## src/rtl/bump_maneuver_sequencer_if.sv

```systemverilog
// Signal bundle between the robot board and the bump maneuver sequencer.
// The board side (master) drives run and the raw bumper pins. The sequencer
// side (slave) drives the motor lines, the status outputs and the debug view.
//
// Signalling: there is no valid/ready handshake on this bundle. All signals
// are plain levels.
// - R_bump/L_bump are raw active-low switch levels, asynchronous to clk.
// - run is a level enable sampled on clk.
// - Every output is a level decoded from registered state, plus run for the
//   enables.
interface bump_maneuver_sequencer_if;
    logic       run;
    logic       R_bump;
    logic       L_bump;
    logic       Le;
    logic       Re;
    logic       Ldir;
    logic       Rdir;
    logic       busy;
    logic [7:0] maneuver_cnt;
    // debug view of the sequencer FSM and arbitration state
    logic [1:0] dbg_state;
    logic       dbg_pending;
    logic       dbg_pend_side;   // 0 = right, 1 = left
    logic       dbg_ptr;         // priority pointer, 0 = right, 1 = left

    modport master (
        output run, R_bump, L_bump,
        input  Le, Re, Ldir, Rdir, busy, maneuver_cnt,
        input  dbg_state, dbg_pending, dbg_pend_side, dbg_ptr
    );

    modport slave (
        input  run, R_bump, L_bump,
        output Le, Re, Ldir, Rdir, busy, maneuver_cnt,
        output dbg_state, dbg_pending, dbg_pend_side, dbg_ptr
    );
endinterface

```

## src/rtl/bump_maneuver_sequencer.sv

```systemverilog
// Bump maneuver sequencer.
// - Synchronises and debounces two active-low bumpers.
// - Arbitrates left/right hits.
// - Times a reverse-then-turn maneuver in whole ticks of an internal divider.
// Optional feature macro: MANEUVER_COUNT_EN. When defined, maneuver_cnt counts
// completed maneuvers and saturates at 255. When undefined, maneuver_cnt is 0.
module bump_maneuver_sequencer #(
    parameter int TICK_DIV   = 20800,
    parameter int BACK_TICKS = 50,
    parameter int TURN_TICKS = 40,
    parameter int DEB_CYCLES = 2080
) (
    input  logic                            clk,
    input  logic                            reset,
    bump_maneuver_sequencer_if.slave        bus
);
    typedef enum logic [1:0] {
        S_IDLE   = 2'd0,
        S_BACK   = 2'd1,
        S_TURN_L = 2'd2,
        S_TURN_R = 2'd3
    } state_t;

    localparam int   DIV_W  = (TICK_DIV > 1) ? $clog2(TICK_DIV) : 1;
    localparam int   DEB_W  = $clog2(DEB_CYCLES + 1);
    localparam logic SIDE_R = 1'b0;
    localparam logic SIDE_L = 1'b1;

    // index 0 = right bumper, index 1 = left bumper
    logic [1:0]       r_sync_r;
    logic [1:0]       r_sync_l;
    logic [1:0]       w_sync;
    logic [DEB_W-1:0] r_deb_cnt [2];
    logic [1:0]       r_evt;
    logic [1:0]       r_evt_d;
    logic [1:0]       w_req;
    logic             w_any;
    logic             w_both;
    logic             w_win;

    logic [DIV_W-1:0] r_div;
    logic [7:0]       r_tcnt;
    logic             w_tick;
    logic [7:0]       w_tick_goal;
    logic             w_phase_end;
    logic             w_entry;

    state_t           r_state;
    state_t           w_state_nx;
    logic             r_side;
    logic             w_side_nx;
    logic             r_pending;
    logic             w_pending_nx;
    logic             r_pend_side;
    logic             w_pend_side_nx;
    logic             r_ptr;
    logic             w_ptr_nx;
    logic             r_busy;
    logic             r_armed;

    // two-flop synchronisers; idle level of a released switch is high
    always_ff @(posedge clk or negedge reset) begin
        if (!reset) begin
            r_sync_r <= 2'b11;
            r_sync_l <= 2'b11;
        end else begin
            r_sync_r <= {r_sync_r[0], bus.R_bump};
            r_sync_l <= {r_sync_l[0], bus.L_bump};
        end
    end

    assign w_sync = {r_sync_l[1], r_sync_r[1]};

    // per-side debounce: count consecutive low samples, flag at DEB_CYCLES
    always_ff @(posedge clk or negedge reset) begin
        if (!reset) begin
            r_deb_cnt[0] <= '0;
            r_deb_cnt[1] <= '0;
            r_evt        <= '0;
            r_evt_d      <= '0;
        end else begin
            r_evt_d <= r_evt;
            for (int i = 0; i < 2; i++) begin
                if (w_sync[i]) begin
                    r_deb_cnt[i] <= '0;
                    r_evt[i]     <= 1'b0;
                end else begin
                    if (r_deb_cnt[i] != DEB_W'(DEB_CYCLES))
                        r_deb_cnt[i] <= r_deb_cnt[i] + 1'b1;
                    if (r_deb_cnt[i] == DEB_W'(DEB_CYCLES - 1))
                        r_evt[i] <= 1'b1;
                end
            end
        end
    end

    // one request per press; presses seen while run=0 are dropped
    assign w_req  = r_evt & ~r_evt_d & {2{bus.run}};
    assign w_any  = |w_req;
    assign w_both = &w_req;
    assign w_win  = w_both ? r_ptr : (w_req[1] ? SIDE_L : SIDE_R);

    assign w_tick      = (r_div == DIV_W'(TICK_DIV - 1));
    assign w_tick_goal = (r_state == S_BACK) ? 8'(BACK_TICKS - 1) : 8'(TURN_TICKS - 1);
    assign w_phase_end = w_tick && (r_tcnt == w_tick_goal);
    assign w_entry     = (w_state_nx != r_state);

    // tick divider and phase-tick counter, both restarted on every phase entry
    always_ff @(posedge clk or negedge reset) begin
        if (!reset) begin
            r_div  <= '0;
            r_tcnt <= '0;
        end else if (w_entry) begin
            r_div  <= '0;
            r_tcnt <= '0;
        end else if (w_tick) begin
            r_div  <= '0;
            r_tcnt <= r_tcnt + 8'd1;
        end else begin
            r_div  <= r_div + 1'b1;
        end
    end

    // next-state, side latch, pending slot and priority pointer
    always_comb begin
        w_state_nx     = r_state;
        w_side_nx      = r_side;
        w_pending_nx   = r_pending;
        w_pend_side_nx = r_pend_side;
        w_ptr_nx       = r_ptr;
        if (!bus.run) begin
            w_state_nx   = S_IDLE;
            w_pending_nx = 1'b0;
        end else begin
            case (r_state)
                S_IDLE: begin
                    if (w_any) begin
                        w_state_nx = S_BACK;
                        w_side_nx  = w_win;
                        if (w_both) begin
                            w_pending_nx   = 1'b1;
                            w_pend_side_nx = ~w_win;
                            w_ptr_nx       = ~r_ptr;
                        end
                    end
                end
                S_BACK: begin
                    if (w_phase_end)
                        w_state_nx = (r_side == SIDE_R) ? S_TURN_L : S_TURN_R;
                end
                default: begin
                    if (w_phase_end) begin
                        if (r_pending) begin
                            w_state_nx   = S_BACK;
                            w_side_nx    = r_pend_side;
                            w_pending_nx = 1'b0;
                        end else begin
                            w_state_nx   = S_IDLE;
                        end
                    end
                end
            endcase
            // hits during a maneuver land in the 1-deep pending slot (latest wins)
            if ((r_state != S_IDLE) && w_any) begin
                w_pending_nx   = 1'b1;
                w_pend_side_nx = w_win;
                if (w_both)
                    w_ptr_nx = ~r_ptr;
            end
        end
    end

    // state register with arbitration bookkeeping and registered busy
    always_ff @(posedge clk or negedge reset) begin
        if (!reset) begin
            r_state     <= S_IDLE;
            r_side      <= SIDE_R;
            r_pending   <= 1'b0;
            r_pend_side <= SIDE_R;
            r_ptr       <= SIDE_R;
            r_busy      <= 1'b0;
            r_armed     <= 1'b0;
        end else begin
            r_state     <= w_state_nx;
            r_side      <= w_side_nx;
            r_pending   <= w_pending_nx;
            r_pend_side <= w_pend_side_nx;
            r_ptr       <= w_ptr_nx;
            r_busy      <= (w_state_nx != S_IDLE);
            r_armed     <= 1'b1;
        end
    end

    // enables follow run directly; r_armed keeps the motors off through reset
    assign bus.Le   = ~(bus.run & r_armed);
    assign bus.Re   = ~(bus.run & r_armed);
    assign bus.Ldir = (r_state == S_IDLE) || (r_state == S_TURN_R);
    assign bus.Rdir = (r_state == S_IDLE) || (r_state == S_TURN_L);
    assign bus.busy = r_busy;

    assign bus.dbg_state     = r_state;
    assign bus.dbg_pending   = r_pending;
    assign bus.dbg_pend_side = r_pend_side;
    assign bus.dbg_ptr       = r_ptr;

`ifdef MANEUVER_COUNT_EN
    logic [7:0] r_mcnt;
    logic       w_turn_done;

    assign w_turn_done = bus.run && w_phase_end &&
                         ((r_state == S_TURN_L) || (r_state == S_TURN_R));

    // saturating count of completed turn phases
    always_ff @(posedge clk or negedge reset) begin
        if (!reset)
            r_mcnt <= 8'd0;
        else if (w_turn_done && (r_mcnt != 8'hFF))
            r_mcnt <= r_mcnt + 8'd1;
    end

    assign bus.maneuver_cnt = r_mcnt;
`else
    assign bus.maneuver_cnt = 8'd0;
`endif
endmodule

```

## src/flat_wrapper.sv

```systemverilog
// flat-port wrapper written by rule: the top's interface ports become plain ports
module bump_maneuver_sequencer_flat 
#(
    parameter int TICK_DIV   = 20800,
    parameter int BACK_TICKS = 50,
    parameter int TURN_TICKS = 40,
    parameter int DEB_CYCLES = 2080
)
  (clk, reset, bus_run, bus_R_bump, bus_L_bump, bus_Le, bus_Re, bus_Ldir, bus_Rdir, bus_busy, bus_maneuver_cnt, bus_dbg_state, bus_dbg_pending, bus_dbg_pend_side, bus_dbg_ptr);
  bump_maneuver_sequencer_if bus_i ();
  input  logic clk;
  input  logic reset;
  input wire logic [$bits(bus_i.run)-1:0] bus_run;
  input wire logic [$bits(bus_i.R_bump)-1:0] bus_R_bump;
  input wire logic [$bits(bus_i.L_bump)-1:0] bus_L_bump;
  output wire logic [$bits(bus_i.Le)-1:0] bus_Le;
  output wire logic [$bits(bus_i.Re)-1:0] bus_Re;
  output wire logic [$bits(bus_i.Ldir)-1:0] bus_Ldir;
  output wire logic [$bits(bus_i.Rdir)-1:0] bus_Rdir;
  output wire logic [$bits(bus_i.busy)-1:0] bus_busy;
  output wire logic [$bits(bus_i.maneuver_cnt)-1:0] bus_maneuver_cnt;
  output wire logic [$bits(bus_i.dbg_state)-1:0] bus_dbg_state;
  output wire logic [$bits(bus_i.dbg_pending)-1:0] bus_dbg_pending;
  output wire logic [$bits(bus_i.dbg_pend_side)-1:0] bus_dbg_pend_side;
  output wire logic [$bits(bus_i.dbg_ptr)-1:0] bus_dbg_ptr;
  assign bus_i.run = bus_run;
  assign bus_i.R_bump = bus_R_bump;
  assign bus_i.L_bump = bus_L_bump;
  assign bus_Le = bus_i.Le;
  assign bus_Re = bus_i.Re;
  assign bus_Ldir = bus_i.Ldir;
  assign bus_Rdir = bus_i.Rdir;
  assign bus_busy = bus_i.busy;
  assign bus_maneuver_cnt = bus_i.maneuver_cnt;
  assign bus_dbg_state = bus_i.dbg_state;
  assign bus_dbg_pending = bus_i.dbg_pending;
  assign bus_dbg_pend_side = bus_i.dbg_pend_side;
  assign bus_dbg_ptr = bus_i.dbg_ptr;
  bump_maneuver_sequencer #(.TICK_DIV(TICK_DIV), .BACK_TICKS(BACK_TICKS), .TURN_TICKS(TURN_TICKS), .DEB_CYCLES(DEB_CYCLES)) u_core (.clk(clk), .reset(reset), .bus(bus_i));
endmodule
```

## config.mk

```make
export PLATFORM = ihp-sg13g2
export DESIGN_NAME = bump_maneuver_sequencer_flat
export DESIGN_NICKNAME = d
export VERILOG_FILES = /design/src/rtl/bump_maneuver_sequencer_if.sv /design/src/rtl/bump_maneuver_sequencer.sv /design/src/flat_wrapper.sv
export SDC_FILE = /design/constraint.sdc
export NUM_CORES = 1
export LEC_CHECK = 0
export BUFFER_PORTS_ARGS = -buffer_cell sg13g2_buf_2
export CAP_MARGIN = 5
export CORE_ASPECT_RATIO = 1.5
export CORE_MARGIN = 24
export CORE_UTILIZATION = 55
export DETAILED_ROUTE_END_ITERATION = 7
export PLACE_DENSITY = 0.77
export SLEW_MARGIN = 20
export SYNTH_ARGS = -nofsm -noshare
export SYNTH_HDL_FRONTEND = slang
export SYNTH_SLANG_ARGS = --single-unit
```

## constraint.sdc

```tcl
create_clock -name clk -period 3 [get_ports clk]
set_input_delay 0.9 -clock clk [delete_from_list [all_inputs] [get_ports clk]]
set_output_delay 0.9 -clock clk [all_outputs]
set_load 0.02 [all_outputs]
```

## ihp-sg13g2_excerpts/config.mk

```make
# Excerpt of ihp-sg13g2/config.mk
# A value set with ?= is a default, which the design's own settings replace.
export DONT_USE_CELLS += \
sg13g2_lgcp_1 \
sg13g2_sighold \
sg13g2_slgcp_1 \
sg13g2_dfrbp_2
export IO_PLACER_V ?= Metal2
export IO_PLACER_H ?= Metal3
export MIN_ROUTING_LAYER    ?= Metal2
export MAX_ROUTING_LAYER    ?= Metal5
```

## ihp-sg13g2_excerpts/tech.lef

```lef
# Excerpt of ihp-sg13g2/lef/sg13g2_tech.lef
LAYER Metal2
  TYPE ROUTING ;
  DIRECTION VERTICAL ;
  PITCH 0.48 ;
  WIDTH 0.20 ;
END Metal2
LAYER Metal3
  TYPE ROUTING ;
  DIRECTION HORIZONTAL ;
  PITCH 0.42 ;
  WIDTH 0.20 ;
END Metal3
LAYER Metal4
  TYPE ROUTING ;
  DIRECTION VERTICAL ;
  PITCH 0.48 ;
  WIDTH 0.20 ;
END Metal4
LAYER Metal5
  TYPE ROUTING ;
  DIRECTION HORIZONTAL ;
  PITCH 0.42 ;
  WIDTH 0.20 ;
END Metal5
# Excerpt of ihp-sg13g2/lef/sg13g2_stdcell.lef
SITE CoreSite
  CLASS CORE ;
  SIZE 0.48 BY 3.78 ;
END CoreSite
```

## ihp-sg13g2_excerpts/setRC.tcl

```tcl
# Excerpt of ihp-sg13g2/setRC.tcl
# kohm/um and pF/um, for estimates until the routed wires are extracted.
set_layer_rc -layer Metal2 -resistance 2.53519E-03 -capacitance 1.69121E-04
set_layer_rc -layer Metal3 -resistance 1.54329E-03 -capacitance 1.82832E-04
set_layer_rc -layer Metal4 -resistance 6.31424E-04 -capacitance 1.66454E-04
set_layer_rc -layer Metal5 -resistance 6.84051E-04 -capacitance 8.57431E-05
set_wire_rc -signal -resistance 2.07259E-03 -capacitance 1.73072E-04
set_wire_rc -clock -resistance 2.48603E-03 -capacitance 1.44812E-04
```

## ihp-sg13g2_excerpts/cells.lib

```liberty
/* Excerpt of the cell library that the flow read, with its values unchanged. Cells: for some kinds
   of gate, the type with the most instances after synthesis. It also covers part of the worst setup
   path after layout. Delay tables are given for some arcs of that path, cut to the rows and columns
   near its slews and loads. Other cells, attributes and tables are omitted. */
/* ihp-sg13g2/lib/sg13g2_stdcell_typ_1p20V_25C.lib */
library (sg13g2_stdcell_typ_1p20V_25C) {
  delay_model : table_lookup;
  capacitive_load_unit (1,pf);
  leakage_power_unit : "1pW";
  time_unit : "1ns";
  voltage_unit : "1V";
  nom_temperature : 25;
  nom_voltage : 1.2;
  operating_conditions (sg13g2_stdcell_typ_1p20V_25C) {
    process : 1;
    temperature : 25;
    voltage : 1.2;
  }
  lu_table_template (TIMING_DELAY_7x7ds1) {
    variable_1 : input_net_transition;
    variable_2 : total_output_net_capacitance;
  }
  cell (sg13g2_and2_1) {
    area : 9.072;
    cell_leakage_power : 137.61;
    pin (X) {
      direction : "output";
      function : "(A*B)";
      max_capacitance : 0.3;
    }
    pin (A) {
      direction : "input";
      capacitance : 0.00254256;
    }
    pin (B) {
      direction : "input";
      capacitance : 0.00253612;
    }
  }
  cell (sg13g2_buf_2) {
    area : 9.072;
    pin (X) {
      direction : "output";
      function : "A";
      max_capacitance : 0.6;
      timing () {
        related_pin : "A";
        timing_sense : positive_unate;
        timing_type : combinational;
        cell_rise (TIMING_DELAY_7x7ds1) {
          index_1 ("0.0186, 0.0966");
          index_2 ("0.001, 0.0468");
          values ( \
            "0.0560683, 0.126202", \
            "0.0935084, 0.164723" \
          );
        }
        cell_fall (TIMING_DELAY_7x7ds1) {
          index_1 ("0.0186, 0.0966");
          index_2 ("0.001, 0.0468");
          values ( \
            "0.0610477, 0.122568", \
            "0.0973287, 0.160149" \
          );
        }
      }
    }
    pin (A) {
      direction : "input";
      capacitance : 0.00261926;
    }
  }
  cell (sg13g2_dfrbpq_1) {
    area : 48.9888;
    cell_leakage_power : 510.516;
    pin (Q) {
      direction : "output";
      function : "IQ";
      max_capacitance : 0.3;
    }
    pin (CLK) {
      direction : "input";
      capacitance : 0.00276968;
    }
    pin (D) {
      direction : "input";
      capacitance : 0.00141962;
    }
    pin (RESET_B) {
      direction : "input";
      capacitance : 0.00508666;
    }
    ff (IQ,IQN) {
      clear : "RESET_B'";
      clocked_on : "CLK";
      next_state : "D";
    }
  }
  cell (sg13g2_nand2_1) {
    area : 7.2576;
    cell_leakage_power : 81.2456;
    pin (Y) {
      direction : "output";
      function : "!(A*B)";
      max_capacitance : 0.3;
      timing () {
        related_pin : "A";
        timing_sense : negative_unate;
        timing_type : combinational;
        cell_fall (TIMING_DELAY_7x7ds1) {
          index_1 ("0.0186, 0.0966");
          index_2 ("0.001, 0.0234");
          values ( \
            "0.0301493, 0.124142", \
            "0.0529312, 0.165599" \
          );
        }
      }
    }
    pin (A) {
      direction : "input";
      capacitance : 0.00288593;
    }
    pin (B) {
      direction : "input";
      capacitance : 0.00297812;
    }
  }
  cell (sg13g2_nor3_1) {
    area : 9.072;
    cell_leakage_power : 95.0841;
    pin (Y) {
      direction : "output";
      function : "!(A+B+C)";
      max_capacitance : 0.3;
    }
    pin (A) {
      direction : "input";
      capacitance : 0.00301098;
    }
    pin (B) {
      direction : "input";
      capacitance : 0.00302226;
    }
    pin (C) {
      direction : "input";
      capacitance : 0.00289876;
    }
  }
  cell (sg13g2_xnor2_1) {
    area : 14.5152;
    cell_leakage_power : 194.767;
    pin (Y) {
      direction : "output";
      function : "!(A^B)";
      max_capacitance : 0.3;
    }
    pin (A) {
      direction : "input";
      capacitance : 0.00562179;
    }
    pin (B) {
      direction : "input";
      capacitance : 0.00508831;
    }
  }
}
```

== Cells and area after synthesis, for the excerpt's cell types ==
{| class="wikitable"
|+ Instances and area
! cell !! count !! total area (um^2)
|-
| dfrbpq_1 || 63 || 3,086.3
|-
| xnor2_1 || 26 || 377.4
|-
| nor3_1 || 23 || 208.7
|-
| nand2_1 || 21 || 152.4
|-
| and2_1 || 20 || 181.4
|-
| buf_2 || 2 || 18.1
|-
| other types (21) || 158 || 1,547.7
|-
| total || 313 || 5,572.0
|}

== Cell delays on the worst setup path of the routed design ==
With extracted wires. A load is pins plus wire; the timer also models wire resistance, so a delay can differ from the table's value at that load.

* Path kind: in2out
* Arrival at the input port: 0.9000 ns

{| class="wikitable"
|+ Arcs
! cell !! pins !! edge in and out !! input wire delay (ns) !! input slew (ns) !! fanout !! load capacitance (pF) !! arc delay (ns)
|-
| buf_2 || A->X || rise->rise || 0.0001 || 0.0001 || 2 || 0.0065 || 0.0556
|-
| nand2_1 || A->Y || rise->fall || 0.0000 || 0.0241 || 2 || 0.0065 || 0.0551
|-
| buf_2 || A->X || fall->fall || 0.0001 || 0.0479 || 1 || 0.0258 || 0.1079
|}

* Arrival time: 1.1192 ns
* Required time: 2.1000 ns
* Path slack: 0.9808 ns

==> impl_metrics.csv <==
group,metric,value,unit
synthesis,syn_area,5570,sq um
layout,num_antenna_cells,0,
pwr,seqPwrFrac,63.5,%
critical_path,crit_type,"primary input to output pin",
sta,finalSetupViolCount,0,
synthesis,ys_types,27,
clock_network,clock_path_buffers,2,
sta,drv_slew,0,
critical_path,critPathBufInv,2,
clock_network,post_cts_resized,0,
global_route,use_metal4,0,%
placement,place_inst,336,
critical_path,crit_fanout,2,
routing,drt-metal2-wl,4940,um
pwr,p_clk_share,30.9,%
synthesis,syn_inst,313,
global_route,use_metal2,15.3,%
synthesis,ys_warn_count,1,
critical_path,cp_top_family,"buffers and inverters",
routing,viasPerCell,6.01,
clock_network,cts_hold_buf,0,
placement,port_buffers,14,
clock_network,cts_setup_buffers,0,
clock_network,cts_tree,"done",
job,drv_cap,0,
routing,wl_metal4,86,um
synthesis,avgSynthCellArea,17.8,sq um
routing,drt_pass1_iterations,4,
run_status,status,"finished with violations",
layout,drive_above_1_share,10.2,%
critical_path,arrival,1.12,ns
sta,slew_headroom,84.4,%
clock_network,cts_max_level,4,
pwr,internal_power,0.00168,W
global_route,antenna_found_initial,0,
worst_hold_path,min_path_type,"register to register",
routing,wire_per_inst,22.0,um
global_route,grt_pass1_vias,2198,
pwr,p_sw,0.000325,W
pwr,combPwrFrac,5.6,%
layout,area_growth,10.7,%
sta,period_share,67.3,%
layout,num-fill-cells,467,
floorplan,die_w,130,um
floorplan,die_area,22300,sq um
sta,rsz0062_at_grt,"false",
global_route,overflow,0,
sta,hold_viol,0,
sta,skew,0.00559,ns
placement,dp_hpwl,5870,um
global_route,grt_pass1_wl,13100,um
synthesis,yosysSeqAreaShare,55.4,%
global_route,grt_max_degree,17,
pwr,power,0.00201,W
global_route,busiest_layer,"Metal2",
layout,nets,360,
critical_path,worstPathCellList,"buf_2, nand2_1, buf_2",
routing,wl,7790,um
clock_network,cts.clk_slew.worst_paths,0.03,ns
layout,regArea,3090,sq um
critical_path,end_kind,"output pin",
sta,worstMarginPinSlew,0.392,ns
pwr,power.leakage,250,nW
routing,dr_wl_metal3,2770,um
critical_path,required,2.10,ns
clock_network,clock-sinks,63,
critical_path,critical_path.most_common_cell,"buf_2",
critical_path,critPathSlowestCell,"buf_2",
global_route,grt_util_metal3,6.92,%
floorplan,tapCellCount,0,
clock_network,root_buffer,"buf_4",
run_status,violations,"fanout limit",
sta,drv_fanout,1,
global_route,grtUsageTotal,5.27,%
floorplan,io_pins,23,
floorplan,dieHeight,171,um
floorplan,initial_utilization,57.9,%
floorplan,fp-row-count,31,
layout,final_cells,354,
floorplan,core_area,9620,sq um
synthesis,ys_seq_elements,63,
routing,ant_nets,0,
sta,fin_crit,2.02,ns
sta,tns,0,ns
layout,multiInputGateArea,2260,sq um
pwr,power.density,325,nW/um^2
pwr,ir_drop,0.00323,V
layout,finish.utilization,64.1,%
routing,drcViolationCount,0,
clock_network,cts_buffers,17,
critical_path,startpoint_type,"primary input",
clock_network,clk_latency,0.33,ns
placement,place.gp.congestion,0.476,
routing,drtIter0Drc,116,
pwr,switching_share,16.2,%
sta,max_freq,0.495,GHz
critical_path,critPathMaxStageDelay,0.11,ns
routing,vias,2129,
[cells in the final DEF (no fill, tap or decap), drive strengths merged, types with 2 or more instances in the layout]
master  synthesis  final
nand2b          3      3
and4            3      3
nor2b           5      5
and2           20     20
or2             5      5
xor2           20     20
nand2          21     21
nor4           12     12
nor3           23     23
o21ai          11     11
nand3b          2      2
buf            17     50
inv            15     16
xnor2          26     26
a21oi           7      7
nand3          16     16
tielo           1      8
nand4          15     15
dfrbpq         63     63
and3            2      2
nor2           22     22
[power by group through the flow]
stage,Combinational [W],Clock [W],Sequential [W]
final,0.000112,0.000620,0.00127
after global routing,0.000130,0.000668,0.00128
after CTS,0.000113,0.000631,0.00127
after detailed placement,0.000112,0,0.00128
after global placement,0.000108,0,0.00128
after floorplan,0.0000856,0,0.00127
[path summary, 6_finish.rpt]
path / startpoint / to / slack [ns] / cells after the start
worst min register to register: u_core.r_sync_l[0] / u_core.r_sync_l[1] / 0.19 / 0
min in group asynchronous: reset / u_core.r_deb_cnt[7] / 0.79 / 1
worst max-delay path: bus_run / bus_Re / 0.98 / 3
worst min-delay path: u_core.r_sync_l[0] / u_core.r_sync_l[1] / 0.19 / 0
worst max register to register: u_core.r_div[0] / u_core.r_side / 1.22 / 5
max in group asynchronous: reset / u_core.r_tcnt[4] / 1.53 / 4
[Yosys cell counts]
cell type | instances | area [sq um]
nor3_1 | 23 | 209
tielo | 1 | 7.26
inv_1 | 15 | 81.6
buf_1 | 15 | 109
buf_2 | 2 | 18.1
a221oi_1 | 1 | 14.5
tiehi | 1 | 7.26
nand2_1 | 21 | 152
nor4_2 | 3 | 65.3
and4_1 | 3 | 43.5
nor2_1 | 22 | 160
and2_1 | 20 | 181
o21ai_1 | 11 | 99.8
nor2b_1 | 5 | 45.4
nor4_1 | 9 | 98.0
mux2_1 | 1 | 18.1
nand3b_1 | 2 | 25.4
xnor2_1 | 26 | 377
nand3_1 | 16 | 145
nand4_1 | 15 | 163
a21o_1 | 1 | 12.7
a21oi_1 | 7 | 63.5
xor2_1 | 20 | 290
nand2b_1 | 3 | 27.2
or2_1 | 5 | 45.4
and3_1 | 2 | 25.4
dfrbpq_1 | 63 | 3090
[metal layers]
layer	part of all wire [%]	vias to the layer above
Metal5	0	-
Metal4	1.1	0
Metal3	36	22
Metal2	63	928
Metal1	-	1179
[state kept, by name (all words and copies together), names as in the netlist]
signal / count
u_core.r_tcnt: 8
u_core.bus.dbg_pend_side: 1
u_core.r_side: 1
u_core.bus.dbg_state: 2
u_core.r_evt: 2
u_core.r_evt_d: 2
u_core.r_div: 15
u_core.bus.busy: 1
u_core.bus.dbg_ptr: 1
u_core.r_deb_cnt: 24
u_core.bus.dbg_pending: 1
u_core.r_armed: 1
u_core.r_sync_r: 2
u_core.r_sync_l: 2
[logic make-up (layout without fill, tap and decap cells)]
family	after synthesis	after routing	synth area share, %
AO/OA/AOI/OAI	20	20	3.42
XOR/XNOR	46	46	12.0
buffers and inverters	32	66	3.74
flip-flops	63	63	55.4
multiplexers	1	1	0.326
other	2	9	0.261
AND/OR/NAND/NOR	149	149	24.9
[layout make-up]
type                       instances  area share [%]
multi-input combinational        216            36.7
timing repair buffer              33            4.44
sequential                        63            50.0
tie                                9            1.06
inverter                          15            1.32
clock buffer                      17            6.35
clock inverter                     1          0.0883
[through the flow]
step                      hold WS, ns  setup WS (ns)  instance area, sq um
after floorplan                 0.184          0.772                  5620
after global placement          0.185          0.984                  5770
after detailed placement        0.184          0.978                  5770
after CTS                       0.192          0.977                  6170
after global routing            0.195          0.966                  6170
final                           0.192          0.981                  6170
Power figures use the tool's default switching activity.
